`src/rtl/mux_seq_pkg.sv`:
```
// Shared types and constants for the round-robin mux sequencer.
// Imported by the arbiter and the sequencer top level.
package mux_seq_pkg;

  localparam int NUM_CH = 4;

  typedef logic [1:0] sel_t;

  typedef enum logic {
    IDLE   = 1'b0,
    LOCKED = 1'b1
  } state_t;

endpackage

```
`src/rtl/mux_rr_sequencer_rr_pick4.sv`:
```
// Combinational round-robin picker for four requesters.
// The search starts one past last_grant and wraps upward.
module rr_pick4
  import mux_seq_pkg::*;
(
  input  logic [3:0] req,
  input  sel_t       last_grant,
  output logic       found,
  output sel_t       winner
);

  sel_t idx;

  always_comb begin
    found  = 1'b0;
    winner = last_grant;
    idx    = last_grant;
    // Offset 4 wraps back to last_grant itself, so it is searched last.
    for (int i = 1; i <= 4; i++) begin
      idx = last_grant + sel_t'(i);
      if (!found && req[idx]) begin
        found  = 1'b1;
        winner = idx;
      end
    end
  end

endmodule

```
`src/rtl/mux_rr_sequencer.sv`:
```
// Round-robin packet sequencer feeding the downstream 4:1 mux.
// Grants are held for a whole packet; the winning beat is registered.
module mux_rr_sequencer
  import mux_seq_pkg::*;
#(
  parameter int DATA_W = 1,
  parameter int NUM_CH = 4
) (
  input  logic                     clk,
  input  logic                     rst,
  input  logic [NUM_CH-1:0]        in_valid,
  input  logic [NUM_CH*DATA_W-1:0] in_data,
  input  logic [NUM_CH-1:0]        in_last,
  output logic [NUM_CH-1:0]        in_ready,
  output logic                     out_valid,
  output logic [DATA_W-1:0]        out_data,
  output sel_t                     out_sel,
  output logic                     out_last,
  input  logic                     out_ready,
  output logic                     locked
);

  if (NUM_CH != 4) begin : g_bad_num_ch
    $error("mux_rr_sequencer: NUM_CH must be 4 to match the 2-bit select");
  end

  state_t            state;
  state_t            state_next;
  sel_t              lock_ch;
  sel_t              lock_next;
  sel_t              last_grant;
  sel_t              pick_ch;
  logic              pick_found;
  sel_t              grant_ch;
  logic [DATA_W-1:0] grant_data;
  logic              grant_last;
  logic              load_ok;
  logic              xfer;

  assign load_ok = !out_valid || out_ready;

  rr_pick4 u_pick (
    .req        (in_valid),
    .last_grant (last_grant),
    .found      (pick_found),
    .winner     (pick_ch)
  );

  // Ready goes to at most one channel: the round-robin winner, or the locked owner.
  always_comb begin
    in_ready = '0;
    grant_ch = pick_ch;
    unique case (state)
      IDLE: begin
        if (pick_found) begin
          in_ready[pick_ch] = load_ok;
        end
      end
      LOCKED: begin
        grant_ch          = lock_ch;
        in_ready[lock_ch] = load_ok;
      end
      default: ;
    endcase
  end

  assign xfer = |(in_valid & in_ready);

  always_comb begin
    grant_data = '0;
    grant_last = 1'b0;
    for (int i = 0; i < 4; i++) begin
      if (grant_ch == sel_t'(i)) begin
        grant_data = in_data[i*DATA_W +: DATA_W];
        grant_last = in_last[i];
      end
    end
  end

  always_comb begin
    state_next = state;
    lock_next  = lock_ch;
    if (xfer) begin
      if (grant_last) begin
        state_next = IDLE;
      end else begin
        state_next = LOCKED;
        lock_next  = grant_ch;
      end
    end
  end

  // last_grant resets to 3 so channel 0 gets first priority.
  always_ff @(posedge clk or posedge rst) begin
    if (rst) begin
      state      <= IDLE;
      lock_ch    <= '0;
      last_grant <= 2'd3;
      out_valid  <= 1'b0;
      out_data   <= '0;
      out_sel    <= '0;
      out_last   <= 1'b0;
    end else begin
      state   <= state_next;
      lock_ch <= lock_next;
      if (xfer) begin
        out_valid  <= 1'b1;
        out_data   <= grant_data;
        out_sel    <= grant_ch;
        out_last   <= grant_last;
        last_grant <= grant_ch;
      end else if (out_ready) begin
        out_valid <= 1'b0;
      end
    end
  end

  assign locked = (state == LOCKED);

endmodule
```
`config.mk`:
```
export PLATFORM = ihp-sg13g2
export DESIGN_NAME = mux_rr_sequencer
export DESIGN_NICKNAME = d
export VERILOG_FILES = /design/src/rtl/mux_seq_pkg.sv /design/src/rtl/mux_rr_sequencer_rr_pick4.sv /design/src/rtl/mux_rr_sequencer.sv
export SDC_FILE = /design/constraint.sdc
export NUM_CORES = 1
export LEC_CHECK = 0
export ABC_AREA = 1
export BUFFER_PORTS_ARGS = -buffer_cell sg13g2_buf_2
export CORE_AREA = 24 24 87 90
export DETAILED_ROUTE_END_ITERATION = 12
export DIE_AREA = 0 0 111 114
export PLACE_DENSITY = 0.67
export SLEW_MARGIN = 20
export SYNTH_ARGS = -nofsm -noshare
export SYNTH_HDL_FRONTEND = slang
export SYNTH_SLANG_ARGS = --single-unit
```
`constraint.sdc`:
```
create_clock -name clk -period 1.9 [get_ports clk]
set_input_delay 0.19 -clock clk [delete_from_list [all_inputs] [get_ports clk]]
set_output_delay 0.19 -clock clk [all_outputs]
set_load 0.02 [all_outputs]
```
Yosys cells after proc, flatten, opt, wreduce, memory -nomap -nowiden
Cells that the tools add are included.
{"block": "op_classes", "reduce_logical": 14, "bitwise": 5, "n_lt_le_gt_ge": 8, "muxes": 34, "addsub": 3, "eq_ne": 3}
{"operator": "$mux 1", "n": 21}
{"operator": "$lt 2x3->1 const B", "n": 6}
{"operator": "$and 4x4->4", "n": 3}
{"operator": "$mux 2", "n": 5}
{"operator": "$bmux 1 s2", "n": 4}
{"operator": "$pmux 4 s2", "n": 1}
{"operator": "$logic_and 1x1->1", "n": 5}
{"operator": "$add 2x2->2 const B", "n": 2}
{"operator": "$demux 1 s2", "n": 2}
{"operator": "$eq 2x2->1 const B", "n": 2}
{"operator": "$ge 2x1->1 const B", "n": 2}
{"operator": "$logic_not 1->1", "n": 4}
{"operator": "$mux 4", "n": 1}
{"operator": "$reduce_or 4->1", "n": 1}
{"operator": "$add 2x1->2 const B", "n": 1}
{"operator": "$eq 2x1->1 const B", "n": 1}
{"operator": "$logic_not 2->1", "n": 1}
{"operator": "$not 1->1", "n": 2}
{"operator": "$reduce_and 2->1", "n": 1}
{"operator": "$reduce_bool 2->1", "n": 1}
{"operator": "$logic_or 1x1->1", "n": 1}
{"block": "totals", "input_bits": 15, "register_bits": 10}

Longest topological paths before layout
Gate-level depths: netlist of the first run.
{"block": "depth", "ltp_word": 23, "depth_mapped": 19}

Modules after synthesis
From an unflattened synthesis of the first run, not the netlist that was laid out.
{"block": "unflattened", "hier_cells": 130, "area_unflattened_um2": 1495.1}
{"mod": "mux_rr_sequencer", "n_inst": 1, "area_per_inst_um2": 1150.3, "cells_per_inst": 89, "seq_area_each_um2": 489.9}
{"mod": "rr_pick4", "n_inst": 1, "area_per_inst_um2": 344.7, "cells_per_inst": 41, "seq_area_each_um2": 0.0}

Worst setup path before layout of the first run
No wires, ideal clock.
{"block": "synth_path", "kind": "register -> register", "start": "register last_grant[0]", "end": "register state (netlist: locked)", "setup_ns": 0.128, "path_slack_ns": 0.524, "synth_period_minus_slack_ns": 1.376, "path_buffers": 2, "arrival_ns": 1.248, "stages_incl_launch_ff": 17, "cell_sequence": "dfrbpq_1 > buf_16 > inv_8 > nand2_2 > nand2_2 > nand2_2 > nand2_2 > nor2b_1 > nand2_1 > nand2_2 > nand2_2 > nand3_1 > a21oi_1 > nor2_1 > nand2_2 > buf_8 > o21ai_1"}
{"block": "synth_between", "elab_chain_cells": 22}
{"item": "from (decl)", "line": "mux_rr_sequencer.sv:31", "rtl": "sel_t last_grant;"}
{"item": "from (signal assigned)", "line": "mux_rr_sequencer.sv:111", "rtl": "last_grant <= grant_ch;"}
{"item": "$add 2x1->2", "line": "mux_rr_sequencer_rr_pick4.sv:20", "rtl": "idx = last_grant + sel_t'(i);"}
{"item": "$bmux 1 s2", "line": "mux_rr_sequencer_rr_pick4.sv:21", "rtl": "if (!found && req[idx]) begin"}
{"item": "$mux 1 (not written as such)", "line": "mux_rr_sequencer_rr_pick4.sv:21"}
{"item": "$mux 1", "line": "mux_rr_sequencer_rr_pick4.sv:21"}
{"item": "$logic_not 1->1", "line": "mux_rr_sequencer_rr_pick4.sv:21"}
{"item": "$logic_and 1x1->1", "line": "mux_rr_sequencer_rr_pick4.sv:21"}
{"item": "$mux 1", "line": "mux_rr_sequencer_rr_pick4.sv:21"}
{"item": "$logic_not 1->1", "line": "mux_rr_sequencer_rr_pick4.sv:21"}
{"item": "[... 6 more ...]"}
{"item": "$logic_and 1x1->1 (not written as such)", "line": "mux_rr_sequencer.sv:56", "rtl": "in_ready[pick_ch] = load_ok;"}
{"item": "$mux 1 (not written as such)", "line": "mux_rr_sequencer.sv:56"}
{"item": "$demux 1 s2", "line": "mux_rr_sequencer.sv:56"}
{"item": "$and 4x4->4 (no source line)"}
{"item": "$mux 4", "line": "mux_rr_sequencer.sv:55", "rtl": "if (pick_found) begin"}
{"item": "$pmux 4 s2", "line": "mux_rr_sequencer.sv:53", "rtl": "unique case (state)"}
{"item": "$and 4x4->4", "line": "mux_rr_sequencer.sv:67", "rtl": "assign xfer = |(in_valid & in_ready);"}
{"item": "$reduce_or 4->1", "line": "mux_rr_sequencer.sv:67"}
{"item": "to (signal assigned)", "line": "mux_rr_sequencer.sv:104", "rtl": "state <= state_next;"}
{"item": "to (decl)", "line": "mux_rr_sequencer.sv:27", "rtl": "state_t state;"}
Parallel ways exist; a longest one is shown, timed or not. The select of a mux whose other input is x is not followed.
A chain may end at the register's enable or synchronous reset.

Final worst setup path of the first run
{"block": "layout_path", "start": "register last_grant[0]", "end": "register lock_ch[1]"}
{"block": "layout_between", "elab_chain_cells": 23}
{"item": "$add 2x1->2", "line": "mux_rr_sequencer_rr_pick4.sv:20"}
{"item": "$bmux 1 s2", "line": "mux_rr_sequencer_rr_pick4.sv:21"}
{"item": "$mux 1 (not written as such)", "line": "mux_rr_sequencer_rr_pick4.sv:21"}
{"item": "$mux 1", "line": "mux_rr_sequencer_rr_pick4.sv:21"}
{"item": "$logic_not 1->1", "line": "mux_rr_sequencer_rr_pick4.sv:21"}
{"item": "$logic_and 1x1->1", "line": "mux_rr_sequencer_rr_pick4.sv:21"}
{"item": "$mux 1", "line": "mux_rr_sequencer_rr_pick4.sv:21"}
{"item": "$logic_not 1->1", "line": "mux_rr_sequencer_rr_pick4.sv:21"}
{"item": "[... 7 more ...]"}
{"item": "$mux 1 (not written as such)", "line": "mux_rr_sequencer.sv:56"}
{"item": "$demux 1 s2", "line": "mux_rr_sequencer.sv:56"}
{"item": "$and 4x4->4 (no source line)"}
{"item": "$mux 4", "line": "mux_rr_sequencer.sv:55"}
{"item": "$pmux 4 s2", "line": "mux_rr_sequencer.sv:53"}
{"item": "$and 4x4->4", "line": "mux_rr_sequencer.sv:67"}
{"item": "$reduce_or 4->1", "line": "mux_rr_sequencer.sv:67"}
{"item": "$reduce_and 2->1 (no source line)"}
{"item": "to (signal assigned)", "line": "mux_rr_sequencer.sv:105", "rtl": "lock_ch <= lock_next;"}
{"item": "to (decl)", "line": "mux_rr_sequencer.sv:29", "rtl": "sel_t lock_ch;"}
Parallel ways exist; a longest one is shown, timed or not. The select of a mux whose other input is x is not followed.

==> results of run 1 <==
[per-stage QoR]
step / hold WS [ns] / area [sq um] / util, %
finish: 0.301 / 1790 / 47.1
global route: 0.314 / 1790 / 47.1
CTS: 0.302 / 1790 / 47.0
detailed placement: 0.291 / 1760 / 46.3
global placement: 0.284 / 1760 / 46.3
floorplan: 0.276 / 1600 / -
[registers in the layout, indices dropped and copies added (netlist names)]
signal and count:
locked 1, out_valid 1, out_sel 2, out_last 1
out_data 1, last_grant 2, lock_ch 2
[worst max-delay path by stage]
stage                  start    endpoint  slack (ns)  depth (start not counted)
2_1_floorplan  last_grant[0]      locked        0.52                         16
3_3_place_gp   last_grant[0]  lock_ch[1]        0.11                         13
3_5_place_dp   last_grant[0]  lock_ch[0]        0.05                         13
4_1_cts        last_grant[0]  lock_ch[0]        0.03                         13
5_1_grt        last_grant[0]  lock_ch[0]        0.02                         16
6_report       last_grant[0]  lock_ch[1]        0.19                         13
[synth_stat cells (2+ instances only)]
library cell,instances,area (sq um)
nand2_1,33,240
nand2_2,15,163
nand3_1,15,136
inv_1,14,76.2
dfrbpq_1,10,490
a21oi_1,8,72.6
nor2_1,7,50.8
nor2_2,6,65.3
nand4_1,4,43.5
o21ai_1,4,36.3
xnor2_1,3,43.5
a21oi_2,2,29.0
nor2b_1,2,18.1
[routing by layer]
layer	track usage [%]	vias to the layer above	wire, um
Metal1	-	477	-
Metal2	9.87	393	1870
Metal3	5.85	11	1470
Metal4	0	0	28
Metal5	0	-	0
[worst max-delay path, stage by stage (launching register included)]
cell and delay [ns]:
dfrbpq_2 0.28, nor2_1 0.09, nor3_1 0.16, nor2_2 0.09
a21oi_2 0.11, xnor2_1 0.18, nand3_1 0.13, a21oi_1 0.10
nor2_1 0.08, nand2_2 0.09, buf_2 0.14, nand2_2 0.07
nand2_1 0.04, nand2_1 0.04
[kinds of logic after synthesis]
group / share of synthesized area [%]
xor gates and xnor gates: 3.64
DFF: 30.7
AOI/OAI and AO/OA: 8.64
and+or+nand+nor: 46.8
buffers and inverters: 10.2
[cell type report]
cell class,count,share of cell area [%]
Multi-Input combinational cell,103,52.7
Sequential cell,10,27.5
Inverter,15,5.27
Timing Repair Buffer,26,13.1
Clock buffer,3,1.52
==> results.md, run 1 <==
- Post-synth top flop: dfrbpq_1
- Most common cell after layout, fill and taps aside: nand2_1
- Final wirelength: 3370 um
- Post-synthesis instance total: 130
- Placement Setup Slack: approximately 0.052 ns
- Post-Syn Area: 1600 sq um
- F_max: 586 MHz
- Antenna violation net count after detailed routing: 0
- TNS Setup: 0 ns
- Post-DP HPWL: roughly 2900 um
- Multi-input combinational cell area: 943 sq um
- Rows: 16
- FF-to-FF Start: last_grant[0]
- Initial core utilization: between 40% and 50%
- DIE AREA: ~13000 sq um
- Setup Buffers After CTS: 0
- Tapcells: 0
- Hold Startpoint: out_ready
- Initial antenna violation count: 0
- Crit Path Max Fanout: 8
- CTS resizes: 0
- Tightest Hold Check Type: in -> reg
- Fin cells: about 160
- Filler cells: approximately 260
- Cells after DPL: between 150 and 200
- Die width: 111 um
- Share of cells above drive strength 1: between 30% and 40%
- CTS Hold Bufs: 0
- Hold path depth: 3
- Clock skew: 0.00423 ns
- I/O pin count: 25
- Status: completed
- DRC: 0
- Worst Hold Path EP: out_valid
- FF+latch count, synth: 10
- Clk root buf: buf_2
- Clk slew on worst S/H paths: 0.06 ns
- Crit Path Category: reg -> reg
- Reg-to-reg setup timing slack: slightly below 0.2 ns
- Fin crit share: 89.8%
- Sequential element share of the synthesized area: 30.7%
- Worst Setup Start Kind: register
- Max Cap Viol: 0
- P&R area growth vs syn: 12.2%
- Endpoints failing hold: 0
- WP data arrival: 1.76 ns
- Post-route minimum period: 1.71 ns
- Drt initial violations: 77
- YS warnings: 1
- Worst EP required: slightly below 2 ns
- Skew-Pair Late Insertion Delay: 0.16 ns
- Ant. Diodes: 0
- CTS buffer count: 3
- PortBufs: 24
- Worst Max-Slew Pin Slew: 0.171 ns
- Clock tree buffer depth: 2
- Syn_nets: 145
- Synthesized area per cell: approximately 12 sq um
- Final setup vio count: 0
- First-pass GRT wire length: ~5500 um
- Vias in the first global route: 916
- Die Y: between 100 and 150 um
- Worst rel slew slack: 93.2%
- DRT Pass-1 Iters: 4
- CTS tree: built
- Largest net degree at the start of global routing: 9
- Nets@finish: about 170
- Core area: 3800 sq um
- Avg WL per Cell: ~21 um
- H-tree levels: 1
- RSZ-0062 raised after global routing: false
- GRT Util Overall: roughly 3.8%
- Max-fanout violation count: 0
- Synth unique cells: 20
- Clock sinks: 10
- Crit end category: register
- Via count: between 800 and 900
- Vias per cell: about 5.6
- R2r worst-path depth: 13
- Gpl congestion: about 0.53
- Setup ws final: 0.193 ns
- Total gr overflow: 0
- Commonest cells after routing, fill and taps aside: nand2_1 (33), buf_2 (28), nand2_2 (15), nand3_1 (15), inv_1 (14)
- FF+latch area: around 490 sq um
- Max Slew Vio Count: 0
- FF-to-FF End: lock_ch[1]
Power of run 1 is not shown: default switching activity piles up to over one toggle a cycle in this logic, so the estimate is an artifact.
==> run 2: changes to the inputs <==
Settings changed: PLACE_DENSITY 0.67 to 0.64, SYNTH_HIERARCHICAL from default to 1.
==> run 2 against run 1 <==
  * Synthesized cell count did not move
  * Area after synthesis fell by 6.4%
  * Via count fell by 2.0%
  * Fmax rose by 3.4%
==> results.md, run 2 <==
- PortBufs: 24 (unchanged)
- Tapcells: 0 (unchanged)
- Max Cap Viol: 0 (unchanged)
- Synth top cells by count: nand2_1 (29), inv_1 (20), nand3_1 (20)
- Skew-Pair Late Insertion Delay: 0.16 ns (about the same)
- Largest area contributor in the synthesized netlist: dfrbpq_1
- Antenna violation net count after detailed routing: 0 (unchanged)
- Synthesized area per cell: 11.5 sq um (-6.4%)
- First-pass GRT wire length: 5310 um (-3.2%)
- Crit Path Category: reg -> reg
- Die width: 111 um (unchanged)
- Tightest Hold Check Type: in -> reg
- Via count: 863 (-2.0%)
- Share of the synthesized area in the top cell type: 32.8% (+2.1 points)
- Post-synthesis instance total: 130 (unchanged)
- Post-Syn Area: 1500 sq um (-6.4%)
- Reg-to-reg setup timing slack: 0.25 ns (+0.06 ns)
- Worst rel slew slack: 93.8% (+0.58 points)
- Biggest regs: last_grant (2), lock_ch (2), out_sel (2)
- Max Slew Vio Count: 0 (unchanged)
- Clk root buf: buf_2
- Drt initial violations: 54 (-30%)
- CTS Hold Bufs: 0 (unchanged)
- DIE AREA: 12700 sq um (unchanged)
- Synth unique cells: 15 (-25%)
- Clock sinks: 10 (unchanged)
- Share of cells above drive strength 1: 33.3% (-0.42 points)
- F_max: 606 MHz (+3.4%)
- Clock tree buffer depth: 2 (unchanged)
- TNS Setup: 0 ns (unchanged)
- Vias per cell: 5.23 (-6.8%)
- Endpoints failing hold: 0 (unchanged)
- Worst EP required: 1.95 ns (about the same)
- Final wirelength: 3370 um (-0.12%)
- WP data arrival: 1.70 ns (-0.06 ns)
- DRT Pass-1 Iters: 4 (unchanged)
- Vias in the first global route: 848 (-7.4%)
- Post-route minimum period: 1.65 ns (-0.0554 ns)
- Top post-synthesis cells by area: dfrbpq_1 (33%), nand2_1 (14%), nand3_1 (12%)
- Most common cell after layout, fill and taps aside: nand2_1
- Final setup vio count: 0 (unchanged)
- DRC: 0 (unchanged)
- Worst Setup Start Kind: register
- CTS buffer count: 3 (unchanged)
- Post-DP HPWL: 2840 um (-1.6%)
- Rows: 16 (unchanged)
- I/O pin count: 25 (unchanged)
- Max-fanout violation count: 0 (unchanged)
- Hold path depth: 4 (+1)
- FF-to-FF Start: last_grant[0]
- P&R area growth vs syn: 20.8%
- R2r worst-path depth: 18 (+5)
- Initial core utilization: 39.3% (-2.7 points)
- Gpl congestion: 0.524 (-0.27%)
- Top-count cell post-synth: nand2_1
- Ant. Diodes: 0 (unchanged)
- Worst Hold Path EP: out_valid
- Clk slew on worst S/H paths: 0.06 ns (about the same)
- Clock skew: 0.00115 ns (-0.00307 ns)
- CTS tree: built
- Largest net degree at the start of global routing: 9 (unchanged)
- Hold Startpoint: out_ready
- YS warnings: 4 (+3)
- Total gr overflow: 0 (unchanged)
- Core area: 3800 sq um (unchanged)
- FF-to-FF End: lock_ch[1]
- RSZ-0062 raised after global routing: false
- Nets@finish: 182 (+4.6%)
- Syn_nets: 145 (unchanged)
- Status: completed
- Worst Max-Slew Pin Slew: 0.156 ns (-0.0145 ns)
- Crit end category: register
- H-tree levels: 1 (unchanged)
- Sequential element share of the synthesized area: 32.8% (+2.1 points)
- Crit Path Max Fanout: 8 (unchanged)
- Post-synth top flop: dfrbpq_1
- Avg WL per Cell: 20.4 um (-5.0%)
- Commonest cells after routing, fill and taps aside: nand2_1 (29), buf_2 (28), nand3_1 (20)
- Fin crit share: 86.9% (-2.9 points)
- GRT Util Overall: 3.80% (unchanged)
- Die Y: 114 um (unchanged)
- FF+latch count, synth: 10 (unchanged)
- Filler cells: 262 (+2.3%)
- Initial antenna violation count: 0 (unchanged)
## run 2: per-layer routing
layer	track usage, %	wire length (um)
Metal5	0	0
Metal4	0	36
Metal3	6.02	1630
Metal2	9.64	1700
## run 2: worst max path at each step
stage / from / end / slack, ns / cells past startpoint
floorplan: last_grant[0] / lock_ch[1] / 0.40 / 18
global placement: last_grant[0] / lock_ch[1] / 0.21 / 18
detailed placement: last_grant[0] / lock_ch[1] / 0.14 / 18
CTS: last_grant[0] / lock_ch[1] / 0.12 / 18
global route: last_grant[0] / lock_ch[1] / 0.05 / 18
finish: last_grant[0] / lock_ch[1] / 0.25 / 18
## run 2: kinds of logic after synthesis
kind of cell / Yosys count / share of synthesized area [%]
DFF: 10 / 32.8
buffers and inverters: 26 / 12.0
xor gates and xnor gates: 1 / 0.971
AOI/OAI and AO/OA: 14 / 8.50
and+or+nand+nor: 79 / 45.8
## run 2: what timing repair did
action,in CTS,in global routing
setup buffers,0,6
endpoints found under the hold margin,0,0
setup endpoints to repair,0,6
gates resized for setup,0,2
## run 2: critical path, cell delays in order (launching register included)
cell and delay (ns):
dfrbpq_1 0.19, inv_2 0.08, inv_4 0.06, nand2_2 0.03, nand2_2 0.05, nand2_1 0.06, nand3_1 0.16, nand3_1 0.08
nand2_1 0.13, inv_4 0.04, a21oi_1 0.04, nand2_1 0.06, a21oi_1 0.08, nor2_1 0.13, nand2_2 0.12, buf_8 0.11
nand2_2 0.04, nand2_1 0.05, nand2_1 0.03
## run 2: stage by stage
| stage | setup WS, ns | cells | hold WS, ns | cell area, sq um | utilization (%) |
|---|---|---|---|---|---|
| 2_1_floorplan | 0.397 | 130 | 0.277 | 1500 | - |
| 3_3_place_gp | 0.215 | 156 | 0.292 | 1730 | 45.4 |
| 3_5_place_dp | 0.143 | 156 | 0.293 | 1730 | 45.4 |
| 4_1_cts | 0.117 | 159 | 0.294 | 1750 | 46.1 |
| 5_1_grt | 0.0548 | 165 | 0.305 | 1810 | 47.5 |
| 6_report | 0.249 | 165 | 0.290 | 1810 | 47.5 |
## run 2: area by class of cell
type,instances,area [sq um],share of cell area [%]
multi-input combinational,94,829,45.9
inverter,25,158,8.74
sequential,10,490,27.1
timing repair buffer,33,301,16.7
clock buffer,3,27.2,1.51
Power of run 2 is left out for the same reason.
==> run 3: changes to the inputs <==
Settings changed: CTS_BUF_LIST from default to sg13g2_buf_16.
==> run 3 against run 2 <==
  * Fmax up 0.27%
  * Die area unchanged
  * Sequential share of layout area fell by 1.6 points
  * Wire length up 0.56%
  * Worst setup slack improved by 0.0044 ns
  * Critical path type unchanged
==> results.md, run 3 (synthesis results as in run 2) <==
- DIE AREA: 12700 sq um (unchanged)
- Vias in the first global route: 851 (+0.35%)
- Clk slew on worst S/H paths: 0.02 ns (-0.04 ns)
- Biggest regs: last_grant (2), lock_ch (2), out_sel (2)
- Share of cells above drive strength 1: 33.9% (+0.61 points)
- Crit path cell chain: inv_2 > inv_4 > nand2_2 > nand2_2 > nand2_1 > nand3_1 > nand3_1 > nand2_1 > nor3_1 > nand2_1 > a21oi_1 > nor2_1 > nand2_2 > buf_8 > nand2_2 > nand2_1 > nand2_1
- Skew-Pair Late Insertion Delay: 0.12 ns (-0.04 ns)
- Filler cells: 248 (-5.3%)
- Tapcells: 0 (unchanged)
- Final setup vio count: 0 (unchanged)
- Total gr overflow: 0 (unchanged)
- PortBufs: 24 (unchanged)
- Final wirelength: 3390 um (+0.56%)
- Drt initial violations: 57 (+5.6%)
- I/O pin count: 25 (unchanged)
- Crit end category: register
- Initial core utilization: 39.3% (unchanged)
- Avg WL per Cell: 20.5 um (+0.56%)
- Core area: 3800 sq um (unchanged)
- Crit Path Max Fanout: 8 (unchanged)
- DRT Pass-1 Iters: 4 (unchanged)
- Max Slew Vio Count: 0 (unchanged)
- Clk root buf: buf_16
- Clock tree buffer depth: 2 (unchanged)
- CTS buffer count: 3 (unchanged)
- WP data arrival: 1.65 ns (-0.05 ns)
- H-tree levels: 1 (unchanged)
- RSZ-0062 raised after global routing: false
- Max incr delay on CP: 0.17 ns (-0.02 ns)
- GRT Util Overall: 3.88% (+0.082 points)
- Post-route minimum period: 1.65 ns (-0.00440 ns)
- Setup ws final: 0.253 ns (+0.00440 ns)
- Via count: 866 (+0.35%)
- Max Cap Viol: 0 (unchanged)
- Worst rel slew slack: 93.6% (-0.20 points)
- Largest net degree at the start of global routing: 9 (unchanged)
- Gpl congestion: 0.524 (unchanged)
- Placement Setup Slack: 0.143 ns (unchanged)
- Tightest Hold Check Type: reg -> reg
- F_max: 607 MHz (+0.27%)
- Die width: 111 um (unchanged)
- Worst Max-Slew Pin Slew: 0.161 ns (+0.00490 ns)
- Commonest cells after routing, fill and taps aside: nand2_1 (29), buf_2 (26), nand3_1 (20)
- DRC: 0 (unchanged)
- Clock skew: 0.000150 ns (-0.00100 ns)
- Initial antenna violation count: 0 (unchanged)
- Nets@finish: 182 (unchanged)
- Antenna violation net count after detailed routing: 0 (unchanged)
- Status: completed
- Vias per cell: 5.25 (+0.35%)
- Die Y: 114 um (unchanged)
- Crit path top cell by count: nand2_1
- Clock sinks: 10 (unchanged)
- Max-fanout violation count: 0 (unchanged)
- Rows: 16 (unchanged)
- Worst EP required: 1.90 ns (-0.05 ns)
- Endpoints failing hold: 0 (unchanged)
- CTS tree: built
- Crit Path Category: reg -> reg
- TNS Setup: 0 ns (unchanged)
- First-pass GRT wire length: 5360 um (+0.81%)
- Worst Setup Start Kind: register
- P&R area growth vs syn: 28.2%
- Fin crit share: 86.7% (-0.23 points)
- Worst path slowest cell: dfrbpq_1
- Most common cell after layout, fill and taps aside: nand2_1
- Ant. Diodes: 0 (unchanged)
- Post-DP HPWL: 2840 um (unchanged)
- Reg-to-reg setup timing slack: 0.25 ns (about the same)
[run 3: cell types whose count changed in the layout (fill, tap and decap cells not counted)]
cell,delta
buf_16,+3
buf_1,-1
buf_2,-2
[run 3: cell type report]
cell class	instances	area (sq um)	area share, %
Timing Repair Buffer	33	303	15.8
Multi-Input combinational cell	94	829	43.3
Inverter	25	158	8.24
Clock buffer	3	136	7.10
Sequential cell	10	490	25.6
[run 3: final timing paths]
kind / to / startpoint / depth (start not counted)
worst max register to register: lock_ch[1] / last_grant[0] / 17
worst min register to register: out_last / out_last / 2
worst min-delay path: out_last / out_last / 2
max in group asynchronous: lock_ch[1] / rst / 3
worst max-delay path: lock_ch[1] / last_grant[0] / 17
min in group asynchronous: out_data / rst / 2
[run 3: timing repair]
item | 4_1_cts | 5_1_grt
setup buffers | 0 | 6
gates resized for setup | 0 | 2
setup endpoints to repair | 0 | 6
hold buffers | 0 | 0
[run 3: stage by stage]
stage	area (sq um)	hold WS, ns	std cells	utilization (%)
3_5_place_dp	1730	0.293	156	45.4
2_1_floorplan	1500	0.277	130	-
3_3_place_gp	1730	0.292	156	45.4
6_report	1920	0.305	165	50.4
4_1_cts	1860	0.303	159	49.0
5_1_grt	1920	0.318	165	50.4
[run 3: worst max-delay path, delay by kind of cell (launching register included)]
| family | cells | cell delay [ns] |
|---|---|---|
| flip-flops | 1 | 0.17 |
| AND/OR/NAND/NOR | 13 | 1.02 |
| AO/OA/AOI/OAI | 1 | 0.10 |
| buffers and inverters | 3 | 0.23 |
[run 3: metal layers]
metal | GRT usage (%) | routed length (um)
Metal5 | 0 | 0
Metal4 | 0 | 60
Metal3 | 6.22 | 1660
Metal2 | 9.76 | 1670
Power of run 3 is left out for the same reason.
